$ cat src/rtl/itcm_image_loader.sv
// Boot loader: packs a byte stream into memory words, writes them from address 0,
// optionally zero-fills the remainder, and holds the core in reset until finished.
module itcm_image_loader #(
  parameter int unsigned DATA_WIDTH = 32,
  parameter int unsigned DEPTH      = 16384,
  parameter int unsigned ADDR_WIDTH = 14,
  parameter bit          BYTE_SWAP  = 1'b1,
  parameter bit          ZERO_FILL  = 1'b1
) (
  input  logic                  clk,
  input  logic                  rst,
  input  logic                  start,
  input  logic                  s_valid,
  input  logic [7:0]            s_data,
  input  logic                  s_last,
  output logic                  s_ready,
  output logic                  mem_we,
  output logic [ADDR_WIDTH-1:0] mem_addr,
  output logic [DATA_WIDTH-1:0] mem_wdata,
  output logic                  core_hold,
  output logic                  busy,
  output logic                  done,
  output logic                  err,
  output logic [ADDR_WIDTH:0]   word_count,
  output logic [31:0]           checksum
);

  localparam int unsigned LANES  = DATA_WIDTH / 8;
  localparam int unsigned LANE_W = (LANES > 1) ? $clog2(LANES) : 1;
  localparam int unsigned SH_W   = LANE_W + 3;

  localparam logic [ADDR_WIDTH-1:0] LAST_ADDR = ADDR_WIDTH'(DEPTH - 1);
  localparam logic [ADDR_WIDTH-1:0] ADDR_ONE  = ADDR_WIDTH'(1);
  localparam logic [ADDR_WIDTH:0]   CNT_ONE   = (ADDR_WIDTH + 1)'(1);
  localparam logic [LANE_W-1:0]     LAST_LANE = LANE_W'(LANES - 1);
  localparam logic [LANE_W-1:0]     LANE_ONE  = LANE_W'(1);

  typedef enum logic [1:0] {StIdle, StLoad, StFill, StDone} state_t;

  state_t                  state_q;
  logic [ADDR_WIDTH-1:0]   addr_q;
  logic [LANE_W-1:0]       lane_q;
  logic [DATA_WIDTH-1:0]   asm_q;
  logic                    pend_last_q;  // write in flight carries the final image word
  logic                    pend_ovf_q;   // write in flight fills DEPTH-1 with more image to come
  logic [SH_W-1:0]         ofs;
  logic [DATA_WIDTH-1:0]   asm_next;
  logic                    accept;
  logic                    word_done;

  // Merge the incoming byte into its lane of the word under assembly.
  always_comb begin
    ofs      = BYTE_SWAP ? {lane_q, 3'b000} : SH_W'(DATA_WIDTH - 8) - {lane_q, 3'b000};
    asm_next = asm_q | (DATA_WIDTH'(s_data) << ofs);
  end

  // Refuse bytes while the final or overflowing word is being written.
  assign s_ready   = (state_q == StLoad) && !(mem_we && (pend_last_q || pend_ovf_q));
  assign accept    = s_valid && s_ready;
  assign word_done = accept && (s_last || (lane_q == LAST_LANE));
  assign busy      = (state_q == StLoad) || (state_q == StFill);
  assign done      = (state_q == StDone);
  assign core_hold = (state_q != StDone);

  // Loader FSM with registered memory write port and status counters.
  always_ff @(posedge clk or posedge rst) begin
    if (rst) begin
      state_q     <= StIdle;
      addr_q      <= '0;
      lane_q      <= '0;
      asm_q       <= '0;
      pend_last_q <= 1'b0;
      pend_ovf_q  <= 1'b0;
      mem_we      <= 1'b0;
      mem_addr    <= '0;
      mem_wdata   <= '0;
      err         <= 1'b0;
      word_count  <= '0;
      checksum    <= '0;
    end else begin
      case (state_q)
        StIdle, StDone: begin
          mem_we <= 1'b0;
          if (start) begin
            state_q     <= StLoad;
            addr_q      <= '0;
            lane_q      <= '0;
            asm_q       <= '0;
            pend_last_q <= 1'b0;
            pend_ovf_q  <= 1'b0;
            err         <= 1'b0;
            word_count  <= '0;
            checksum    <= '0;
          end
        end
        StLoad: begin
          mem_we <= 1'b0;
          if (mem_we && pend_ovf_q) begin
            err     <= 1'b1;
            state_q <= StDone;
          end else if (mem_we && pend_last_q) begin
            if ((mem_addr == LAST_ADDR) || !ZERO_FILL) begin
              state_q <= StDone;
            end else begin
              // First fill write goes out right behind the last image word.
              state_q   <= StFill;
              mem_we    <= 1'b1;
              mem_addr  <= addr_q;
              mem_wdata <= '0;
              addr_q    <= addr_q + ADDR_ONE;
            end
          end
          if (accept) begin
            if (word_done) begin
              mem_we      <= 1'b1;
              mem_addr    <= addr_q;
              mem_wdata   <= asm_next;
              word_count  <= word_count + CNT_ONE;
              checksum    <= checksum + 32'(asm_next);
              addr_q      <= addr_q + ADDR_ONE;
              lane_q      <= '0;
              asm_q       <= '0;
              pend_last_q <= s_last;
              pend_ovf_q  <= (addr_q == LAST_ADDR) && !s_last;
            end else begin
              lane_q <= lane_q + LANE_ONE;
              asm_q  <= asm_next;
            end
          end
        end
        StFill: begin
          if (mem_addr == LAST_ADDR) begin
            mem_we  <= 1'b0;
            state_q <= StDone;
          end else begin
            mem_we    <= 1'b1;
            mem_addr  <= addr_q;
            mem_wdata <= '0;
            addr_q    <= addr_q + ADDR_ONE;
          end
        end
        default: state_q <= StIdle;
      endcase
    end
  end

endmodule

$ cat config.mk
export PLATFORM = ihp-sg13g2
export DESIGN_NAME = itcm_image_loader
export DESIGN_NICKNAME = d
export VERILOG_FILES = /design/src/rtl/itcm_image_loader.sv
export SDC_FILE = /design/constraint.sdc
export NUM_CORES = 1
export LEC_CHECK = 0
export BUFFER_PORTS_ARGS = -buffer_cell sg13g2_buf_2
export CAP_MARGIN = 5
export CORE_MARGIN = 20
export CORE_UTILIZATION = 60
export DETAILED_ROUTE_END_ITERATION = 8
export MAX_ROUTING_LAYER = Metal4
export PLACE_DENSITY = 0.9
export SLEW_MARGIN = 20
export SYNTH_ARGS = -nofsm -noshare
export SYNTH_HDL_FRONTEND = slang
export SYNTH_SLANG_ARGS = --single-unit
$ cat constraint.sdc
create_clock -name clk -period 8.1 [get_ports clk]
set_clock_uncertainty 0.2 [all_clocks]
set_input_delay 1.62 -clock clk [delete_from_list [all_inputs] [get_ports clk]]
set_output_delay 1.62 -clock clk [all_outputs]
set_load 0.02 [all_outputs]
==> metrics.md, run 1 <==
| Metric | Value |
|---|---|
| Final Wtd Congestion | 0.657 |
| Final slew viol count | 0 |
| Post-route cell area | 17500 sq um |
| Setup ws final | 4.15 ns |
| DP HPWL | 23400 microns |
| Worst endpoint required time | just over 8 ns |
| Die width | roughly 200 microns |
| Final Routed Wirelength | 31100 microns |
| Die height | 198 microns |
| Hold Crit Class | flip-flop to flip-flop |
| VDD IR max | 3870 uV |
| Clock Path Buffers | 3 |
| Placed Area | 15900 sq um |
| Crit path DAT | 3.99 ns |
| Post-synthesis sequential area ratio | 0.482 |
| # H-tree levels | 5 |
| Ys Warns | 1 |
| Peak fanout along the critical path | 7 |
| PortBufs | 111 |
| Setup WS pre-CTS | 3.89 ns |
| Vias per std cell | 6.49 |
| Kind of critical path | input port to flip-flop |
| Antenna viol nets, final | 0 |
| Num CTS Buffers | 49 |
| Vias in the first global route | between 7000 and 8000 |
| Hold Violations, Final | 0 |
| Hold buffers post-CTS | 0 |
| Post-synthesis cell area | 14900 sq um |
| CP Capture Type | flip-flop |
| # rows | 41 |
| Syn Area/Cell | between 10 and 15 sq um |
| Commonest cells after routing, fill and taps aside | dfrbpq_1, o21ai_1, buf_2 |
| #FFs+latches synth | 147 |
| CP startpoint | s_data[0] |
| Setup TNS | 0 ns |
| Reg2reg start | lane_q[0]$_DFFE_PP0P_ |
| Pre-antenna DRT Iters | 4 |
| Fmax achieved | 253 MHz |
| Pwr Density | 168 nW/um^2 |
| Slew HR | 0.768 |
| Failing checks | fanout limit |
| Grt Metal2 use | 0.266 |
| Worst min-delay path startpoint | mem_wdata[8]$_DFFE_PP0P_ |
| Root buf cell | buf_8 |
| Total clock sinks | 147 |
| Least-Margin Pin Slew | 0.582 ns |
| Via count | 7644 |
| Avg WL per Cell | 26.4 microns |
| Leak | 559 nW |
| Share of post-route cells with drive strength above 1 | 0.149 |
| Final setup viols | 0 |
| Initial Utilization | 0.612 |
| Yosys cell types | 34 |
| Post-Syn Instances | 1003 |
| Status | finished with violations |
| DRC Markers | 0 |
| Max-fanout violation count | 1 |
| RSZ-0062 raised after global routing | no |
| CTS tree | built |
| Worst-path clk slew | 0.02 ns |
| Period utilisation layout | 0.487 |
| Most Used Layer, Global Route | Metal2 |
| Max_cap viols | 0 |
| Top FF cell, synth | dfrbpq_1 |
| Core ar. | 24400 sq um |
| Largest net degree at the start of global routing | 17 |
| Iter 0 DRT Violations | 559 |
| Gr usage total | 0.146 |
| ANT cells | 0 |
| Fin util | 0.715 |
| First-pass GRT wire length | 48600 microns |
| Worst-skew pair later-pin latency | 0.37 ns |
| Startpoint types | input port |
| Syn Nets | 1016 |
| CTS resizes | 0 |
| Commonest non-fill, non-tap cell in the layout | dfrbpq_1 |
| Metal4 global-route usage | 0.00388 |
| Min cycle time layout | 3.95 ns |
| Layout area overhead | 17.0% |
| Grt ovf | 0 |
| Tapcell Cnt | 0 |
| Nets | between 1000 and 1500 |
| Global Route Metal3 Usage | 0.162 |
| Setup repair bufs after CTS | 0 |
| Initial antenna violation count | 0 |
| Die footprint | 39100 sq um |
| Final Power | approximately 3 mW |
| I/O pin total | 112 |
-- critical path, cell delays in order --
cell and delay [ns]:
buf_2 0.10, and2_1 0.09, a22oi_1 0.16, o21ai_1 0.17, a221oi_1 0.20, nor4_1 0.11
nor3_2 0.26, a21oi_1 0.15, o21ai_1 0.19, a221oi_1 0.15, nor3_2 0.20, nand3b_1 0.12
nand2_1 0.12, nand4_1 0.16, mux2_1 0.16, nand3b_1 0.04
-- through the flow --
stage / instances / hold slack [ns]
after floorplan: 1003 / 0.0700
after global placement: 1115 / 0.0732
after detailed placement: 1115 / 0.0765
after CTS: 1177 / 0.0831
after global routing: 1177 / 0.0901
final: 1177 / 0.0801
-- worst paths after layout --
| path | depth (start not counted) | endpoint | slack (ns) |
|---|---|---|---|
| max reg2reg | 17 | checksum[21]$_DFFE_PP0P_ | 4.76 |
| max | 16 | checksum[31]$_DFFE_PP0P_ | 4.15 |
| min | 2 | mem_wdata[8]$_DFFE_PP0P_ | 0.08 |
| min reg2reg | 2 | mem_wdata[8]$_DFFE_PP0P_ | 0.08 |
| min in group asynchronous | 2 | word_count[13]$_DFFE_PP0P_ | 1.42 |
| max in group asynchronous | 6 | asm_q[12]$_DFFE_PP0P_ | 5.20 |
-- final cells by class --
type,count,area (sq um)
multi-input combinational,708,6740
timing repair buffer,181,1520
sequential,147,7200
inverter,79,430
fill,1092,6940
clock buffer,49,1500
clock inverter,13,70.8
-- logic make-up (layout without fill, tap and decap cells) --
kind of cell	Yosys count	count (layout)	synth area share
buffers and inverters	148	322	0.0663
DFF	147	147	0.482
AOI/OAI and AO/OA	300	300	0.201
xor gates and xnor gates	41	41	0.0399
and+or+nand+nor	364	364	0.207
muxes	3	3	0.00365
-- flip-flops by register name, summed over array words and instances (netlist names) --
signal       flops
asm_q           32
checksum        32
mem_wdata       32
word_count      15
addr_q          14
mem_addr        14
lane_q           2
state_q          2
err              1
mem_we           1
pend_last_q      1
pend_ovf_q       1
-- cells in the mapped netlist, drive strengths merged, types with 3 or more instances --
| master | number | area, sq um |
|---|---|---|
| or3 | 3 | 38.1 |
| and2 | 27 | 245 |
| a22oi | 38 | 412 |
| a221oi | 13 | 189 |
| nor2b | 14 | 138 |
| nand3b | 16 | 203 |
| nand2b | 15 | 136 |
| nor4 | 5 | 54.4 |
| and3 | 7 | 88.9 |
| dfrbpq | 147 | 7200 |
| xnor2 | 26 | 377 |
| nand2 | 102 | 744 |
| inv | 79 | 430 |
| nand3 | 24 | 218 |
| nand4 | 10 | 109 |
| a21oi | 105 | 996 |
| nor2 | 111 | 809 |
| a21o | 25 | 318 |
| buf | 69 | 559 |
| mux2 | 3 | 54.4 |
| o21ai | 119 | 1080 |
| xor2 | 15 | 218 |
| nor3 | 15 | 151 |
| or2 | 11 | 99.8 |
-- layer usage --
layer / up-vias / share of wire / routed length, microns
Metal2: 3543 / 0.50 / 15700
Metal4: 0 / 0.052 / 1630
Metal1: 3853 / - / -
Metal3: 248 / 0.44 / 13800
Metal5: - / 0 / 0
-- where the power goes --
group          total, mW  internal (mW)  switching [mW]
sequential          1.29           1.20          0.0865
clock              0.847          0.590           0.256
combinational      0.796          0.260           0.536
total               2.93           2.05           0.879
Power figures use the tool's default switching activity.
==> run 2: changes to the inputs <==
- ABC_AREA: not set -> 1
- CORE_UTILIZATION: 60 -> 52
- PLACE_DENSITY: 0.9 -> 0.84
- clock period: 8.1 -> 3.2 ns (I/O delays scaled with it)
==> run 2 against run 1 <==
  * The run still ends with fanout limit unresolved
  * Clock power rose to 2.5 times the previous value
  * Power rose to 2.7 times the previous value
  * Core utilization fell by 6.3 points
  * Die area rose by 7.7%
  * Design area fell by 2.4%
  * Final cell count rose by 3.2%
  * Sequential share of layout area rose by 1.0 points
  * Via count fell by 4.3%
  * Critical path depth rose by 20
  * Worst hold slack improved by 0.0088 ns
  * Critical endpoint is now checksum[30]$_DFFE_PP0P_
  * Largest power group unchanged
  * Highest routed layer unchanged
==> metrics.md, run 2 <==
| Metric | Value |
|---|---|
| DP HPWL | 22900 microns (-2.1%) |
| Iter 0 DRT Violations | 484 (-13%) |
| Yosys cell types | 30 (-12%) |
| Final setup viols | 0 (unchanged) |
| Worst-path clk slew | 0.03 ns (about the same) |
| Most frequent cell after synthesis | inv_1 |
| Hold buffers post-CTS | 0 (unchanged) |
| Top FF cell, synth | dfrbpq_1 |
| Peak fanout along the critical path | 7 (unchanged) |
| Period utilisation layout | 0.898 |
| Pre-antenna DRT Iters | 4 (unchanged) |
| Commonest non-fill, non-tap cell in the layout | inv_1 |
| Share of post-route cells with drive strength above 1 | 0.171 (+0.0225) |
| VDD IR max | 5650 uV (+46%) |
| Syn Area/Cell | 14.2 sq um (-4.6%) |
| Min cycle time layout | 2.87 ns |
| Max-fanout violation count | 1 (unchanged) |
| Nets | 1217 (+3.2%) |
| Avg WL per Cell | 24.5 microns (-7.4%) |
| Max_cap viols | 0 (unchanged) |
| Largest net degree at the start of global routing | 17 (unchanged) |
| Final slew viol count | 0 (unchanged) |
| Yosys top cell area share | 0.508 (+0.0251) |
| Kind of critical path | flip-flop to flip-flop |
| Grt ovf | 0 (unchanged) |
| Layout area overhead | 20.1% |
| # rows | 42 (+2.4%) |
| Total clock sinks | 147 (unchanged) |
| Post-Syn Instances | 999 (-0.40%) |
| CP Capture Point | checksum[30]$_DFFE_PP0P_ |
| Syn Nets | 1012 (-0.39%) |
| Crit path DAT | 2.93 ns (-1.06 ns) |
| Tapcell Cnt | 0 (unchanged) |
| Root buf cell | buf_8 |
| Gr usage total | 0.130 (-0.0152) |
| Post-synthesis cell area | 14200 sq um (-4.9%) |
| # H-tree levels | 5 (unchanged) |
| CTS tree | built |
| Worst endpoint required time | 3.25 ns (-4.89 ns) |
| Antenna viol nets, final | 0 (unchanged) |
| Hold Violations, Final | 0 (unchanged) |
| First-pass GRT wire length | 46800 microns (-3.7%) |
| Die height | 205 microns (+3.8%) |
| Status | finished with violations |
| Ys Warns | 1 (unchanged) |
| Most Frequent Cell on Critical Path | nand2_2 |
| Multi-input logic area | 5780 sq um (-14%) |
| Initial Utilization | 0.543 (-0.0689) |
| Fillers | 1297 (+19%) |
| Finished Layout Cells | 1215 (+3.2%) |
| Core ar. | 26100 sq um (+7.1%) |
| Area leader, netlist | dfrbpq_1 |
| PortBufs | 111 (unchanged) |
| Die width | 205 microns (+3.8%) |
| Num CTS Buffers | 49 (unchanged) |
| Final hold slack | 0.0888 ns (+0.00877 ns) |
| Commonest cells after routing, fill and taps aside | inv_1, dfrbpq_1, o21ai_1 |
| Post-synthesis sequential area ratio | 0.508 (+0.0251) |
| Final Power | 7.78 mW (+170%) |
| Hold Crit Class | flip-flop to flip-flop |
| Via count | 7317 (-4.3%) |
| Least-Margin Pin Slew | 0.410 ns (-0.173 ns) |
| Fmax achieved | 348 MHz |
| Vias in the first global route | 7262 (-3.4%) |
| Pwr Density | 457 nW/um^2 (+170%) |
| Final Wtd Congestion | 0.648 (-1.3%) |
| CP Capture Type | flip-flop |
| Failing checks | fanout limit |
| Placed Instances | 1153 (+3.4%) |
| Leak | 682 nW (+22%) |
| I/O pin total | 112 (unchanged) |
| R2r worst-path depth | 36 (+19) |
| Reg area | 7200 sq um (about the same) |
| Initial antenna violation count | 0 (unchanged) |
| Setup TNS | 0 ns (unchanged) |
| DRC Markers | 0 (unchanged) |
| Worst path max stage delay | 0.24 ns (-0.02 ns) |
| RSZ-0062 raised after global routing | no |
| Dominant cells by area after synthesis | dfrbpq_1, o21ai_1, a21oi_1 |
| Worst-skew pair later-pin latency | 0.37 ns (about the same) |
| Clock Path Buffers | 3 (unchanged) |
| Reg2reg start | lane_q[0]$_DFFE_PP0P_ |
| Vias per std cell | 6.02 (-7.3%) |
| Slew HR | 0.837 (+0.0689) |
| ANT cells | 0 (unchanged) |
| Flop-to-flop setup slack | 0.33 ns (-4.43 ns) |
| CP startpoint | lane_q[0]$_DFFE_PP0P_ |
| #FFs+latches synth | 147 (unchanged) |
| Reg2reg end | checksum[30]$_DFFE_PP0P_ |
| Startpoint types | flip-flop |
| Die footprint | 42100 sq um (+7.7%) |
| Final Routed Wirelength | 29700 microns (-4.4%) |
| Biggest regs | asm_q (32), checksum (32), mem_wdata (32) |
| Max stage delay cell, worst path | dfrbpq_1 |
| Synth top cells by count | inv_1, dfrbpq_1, o21ai_1, a21oi_1, nand2_1 |
| Fin util | 0.652 (-0.0635) |
run 2: cell count changes in the layout (fill, tap and decap cells not counted), moves of 13 or more:
| cell | change |
|---|---|
| a21oi_1 | +24 |
| a22oi_1 | -19 |
| xor2_1 | -13 |
| xnor2_1 | -22 |
| o21ai_1 | +15 |
| a21o_1 | -24 |
| inv_1 | +77 |
| nand2_2 | +36 |
| and2_1 | -14 |
run 2: layer usage:
layer	GRT usage	wire length, microns
Metal5	-	0
Metal4	0	990
Metal3	0.148	13000
Metal2	0.238	15700
run 2: worst min-delay path by stage:
stage                     slack [ns]                      start                   endpoint  cells past startpoint
after floorplan                 0.07    pend_last_q$_DFFE_PP0P_    pend_last_q$_DFFE_PP0P_                      2
after global placement          0.08  mem_wdata[29]$_DFFE_PP0P_  mem_wdata[29]$_DFFE_PP0P_                      2
after detailed placement        0.08  mem_wdata[11]$_DFFE_PP0P_  mem_wdata[11]$_DFFE_PP0P_                      2
after CTS                       0.09  mem_wdata[11]$_DFFE_PP0P_  mem_wdata[11]$_DFFE_PP0P_                      2
after global routing            0.11  mem_wdata[20]$_DFFE_PP0P_  mem_wdata[20]$_DFFE_PP0P_                      2
final                           0.09  mem_wdata[11]$_DFFE_PP0P_  mem_wdata[11]$_DFFE_PP0P_                      2
run 2: cell families (layout without fill, tap and decap cells):
kind of cell,Yosys count,count (layout),share of synthesized area
DFF,147,147,0.508
buffers and inverters,195,411,0.0852
AOI/OAI and AO/OA,278,278,0.182
xor gates and xnor gates,6,6,0.00614
and+or+nand+nor,373,373,0.220
run 2: repair_timing:
item | in CTS | in global routing
setup buffers | 0 | 0
gates resized for setup | 0 | 2
endpoints found under the setup margin | 0 | 1
run 2: worst max-delay path, delay by kind of cell, from the launching register on:
| kind | cells | cell delay (ns) |
|---|---|---|
| and+or+nand+nor | 34 | 2.08 |
| DFF | 1 | 0.24 |
| buffers and inverters | 1 | 0.15 |
| AOI/OAI and AO/OA | 1 | 0.07 |
run 2: cell type report:
cell class / instances / share of cell area
sequential: 147 / 0.423
multi-input combinational: 657 / 0.339
timing repair buffer: 189 / 0.0925
clock buffer: 49 / 0.0883
inverter: 160 / 0.0533
clock inverter: 13 / 0.00415
run 2: where the power goes:
group / total (mW) / switching [mW] / internal [mW]
clock: 2.15 / 0.660 / 1.49
sequential: 3.33 / 0.194 / 3.14
combinational: 2.29 / 1.59 / 0.703
run 2: metrics by stage:
step                setup slack [ns]  area (sq um)
finish                         0.326         17000
global route                  0.0187         17000
CTS                            0.277         17000
detailed placement          -0.00130         15500
global placement              0.0606         15500
floorplan                      0.304         14200
==> run 3: changes to the inputs <==
- CORE_UTILIZATION: 52 -> 58
- PLACE_DENSITY: 0.84 -> 0.88
- clock period: 3.2 -> 3.3 ns (I/O delays scaled with it)
==> run 3 against run 2 <==
  * Core utilization grew 6.9 points
  * The run still ends with fanout limit unresolved
  * Sequential share of layout area rose by 0.12 points
  * Critical endpoint is now checksum[31]$_DFFE_PP0P_
  * Design area is 0.28% lower
  * Global-route usage grew 1.1 points
  * Critical path type unchanged
  * Worst hold slack improved by 0.0035 ns
  * Flip-flop and latch count unchanged
  * Largest cell class unchanged
  * Sequential power shrank 3%
  * Power down 3.2%
==> metrics.md, run 3 (synthesis gave the netlist of run 2 again) <==
| Metric | Value |
|---|---|
| Placed Area | 15400 sq um (-0.43%) |
| DRC Markers | 0 (unchanged) |
| Avg WL per Cell | 24.7 microns (+0.81%) |
| Num CTS Buffers | 49 (unchanged) |
| CP Capture Type | flip-flop |
| CP startpoint | lane_q[1]$_DFFE_PP0P_ |
| Grt ovf | 0 (unchanged) |
| Final setup viols | 0 (unchanged) |
| Iter 0 DRT Violations | 450 (-7.0%) |
| Largest net degree at the start of global routing | 17 (unchanged) |
| Setup ws final | 0.310 ns (-0.0161 ns) |
| Status | finished with violations |
| Nets | 1209 (-0.66%) |
| First-pass GRT wire length | 46400 microns (-1.0%) |
| VDD IR max | 10400 uV (+84%) |
| Share of post-route cells with drive strength above 1 | 0.174 (+0.00279) |
| # H-tree levels | 5 (unchanged) |
| DRT Metal2 WL | 15400 microns (-2.2%) |
| Hold Violations, Final | 0 (unchanged) |
| Worst endpoint required time | 3.35 ns (+0.10 ns) |
| Clock Path Buffers | 3 (unchanged) |
| Setup TNS | 0 ns (unchanged) |
| Antenna viol nets, final | 0 (unchanged) |
| Tapcell Cnt | 0 (unchanged) |
| Finished Layout Cells | 1207 (-0.66%) |
| Root buf cell | buf_8 |
| Fin util | 0.721 (+0.0685) |
| Initial antenna violation count | 0 (unchanged) |
| CTS tree | built |
| Worst min-delay path startpoint | mem_wdata[18]$_DFFE_PP0P_ |
| Fmax achieved | 334 MHz (-3.9%) |
| Core ar. | 23600 sq um (-9.8%) |
| Worst Hold Depth | 2 (unchanged) |
| Hold buffers post-CTS | 0 (unchanged) |
| Flop-to-flop setup slack | 0.31 ns (-0.02 ns) |
| Final Routed Wirelength | 29800 microns (+0.15%) |
| Total clock sinks | 147 (unchanged) |
| ANT cells | 0 (unchanged) |
| Final slew viol count | 0 (unchanged) |
| Reg2reg end | checksum[31]$_DFFE_PP0P_ |
| Metal4 wire len | 1420 microns (+43%) |
| Worst-skew pair later-pin latency | 0.38 ns (about the same) |
| Routed length on Metal3 | 13000 microns (-0.28%) |
| WHS Endpoint | mem_wdata[18]$_DFFE_PP0P_ |
| Kind of critical path | flip-flop to flip-flop |
| R2r worst-path depth | 29 (-19%) |
| Post-route cell area | 17000 sq um (-0.28%) |
| RSZ-0062 raised after global routing | no |
| Vias per std cell | 6.20 (+2.9%) |
| Commonest cells after routing, fill and taps aside | inv_1, dfrbpq_1, o21ai_1 |
| Max_cap viols | 0 (unchanged) |
| Startpoint types | flip-flop |
| DP HPWL | 22600 microns (-1.2%) |
| Reg2reg start | lane_q[1]$_DFFE_PP0P_ |
| Placed Instances | 1144 (-0.78%) |
| Period utilisation layout | 0.906 (+0.00797) |
| Layout area overhead | 19.8% |
| Worst-path clk slew | 0.03 ns (about the same) |
| Least-Margin Pin Slew | 0.311 ns (-0.0990 ns) |
| Final Power | 7.53 mW (-3.2%) |
| Max-fanout violation count | 1 (unchanged) |
| Most Frequent Cell on Critical Path | nand2_2 |
| Peak fanout along the critical path | 8 (+1) |
| Vias in the first global route | 7232 (-0.41%) |
| Gr usage total | 0.142 (+0.0115) |
| I/O pin total | 112 (unchanged) |
| Failing checks | fanout limit |
| # rows | 40 (-4.8%) |
| Via count | 7479 (+2.2%) |
| Pre-antenna DRT Iters | 5 (+1) |
| Final Wtd Congestion | 0.670 (+3.4%) |
| Leak | 542 nW (-20%) |
| Setup WS pre-CTS | -0.0238 ns (-0.0225 ns) |
| Max stage delay cell, worst path | dfrbpq_2 |
| Hold Crit Class | flip-flop to flip-flop |
| Die width | 196 microns (-4.3%) |
| Crit path DAT | 3.04 ns (+0.11 ns) |
| Commonest non-fill, non-tap cell in the layout | inv_1 |
| Final hold slack | 0.0924 ns (+0.00353 ns) |
| Worst path max stage delay | 0.28 ns (+0.04 ns) |
| Die height | 196 microns (-4.3%) |
| Biggest regs | asm_q (32), checksum (32), mem_wdata (32) |
| Pwr Density | 443 nW/um^2 (-3.0%) |
| Min cycle time layout | 2.99 ns (+0.116 ns) |
| Initial Utilization | 0.602 (+0.0587) |
| Die footprint | 38600 sq um (-8.4%) |
| PortBufs | 111 (unchanged) |
| Slew HR | 0.876 (+0.0395) |
==> run 3: area by class of cell <==
cell class | instances | area (sq um)
clock buffers | 49 | 1500
clock inverters | 13 | 70.8
fillers | 1031 | 6590
inverters | 160 | 909
multi-input cells | 657 | 5790
flip-flops and latches | 147 | 7200
repair buffers | 181 | 1520
==> run 3: worst max-delay path: cells and delay by family, from the launching register on <==
family | cells | cell delay [ns]
simple gates | 26 | 1.89
buf+inv | 2 | 0.22
flops | 1 | 0.28
compound gates | 1 | 0.27
==> run 3: what timing repair did <==
| action | in CTS | in global routing |
|---|---|---|
| setup buffers | 0 | 1 |
| resized for setup | 0 | 5 |
| endpoints found under the hold margin | 0 | 0 |
| setup endpoints to repair | 0 | 3 |
==> run 3: worst max path at each step <==
stage,endpoint,slack (ns),cells after the start
after CTS,checksum[31]$_DFFE_PP0P_,0.22,32
final,checksum[31]$_DFFE_PP0P_,0.31,29
after detailed placement,checksum[31]$_DFFE_PP0P_,-0.02,33
after global placement,checksum[31]$_DFFE_PP0P_,0.09,33
after global routing,checksum[31]$_DFFE_PP0P_,0.03,34
after floorplan,checksum[31]$_DFFE_PP0P_,0.38,32
==> run 3: routing by layer <==
layer / share of wire / vias to the layer above / GRT usage
Metal4: 0.048 / 0 / 0.00149
Metal1: - / 3772 / -
Metal5: 0 / - / -
Metal2: 0.52 / 3451 / 0.260
Metal3: 0.44 / 256 / 0.159
==> run 3: power breakdown <==
group	switching, mW	total (mW)	internal [mW]
combinational	1.55	2.22	0.670
clock	0.626	2.07	1.45
sequential	0.194	3.24	3.05
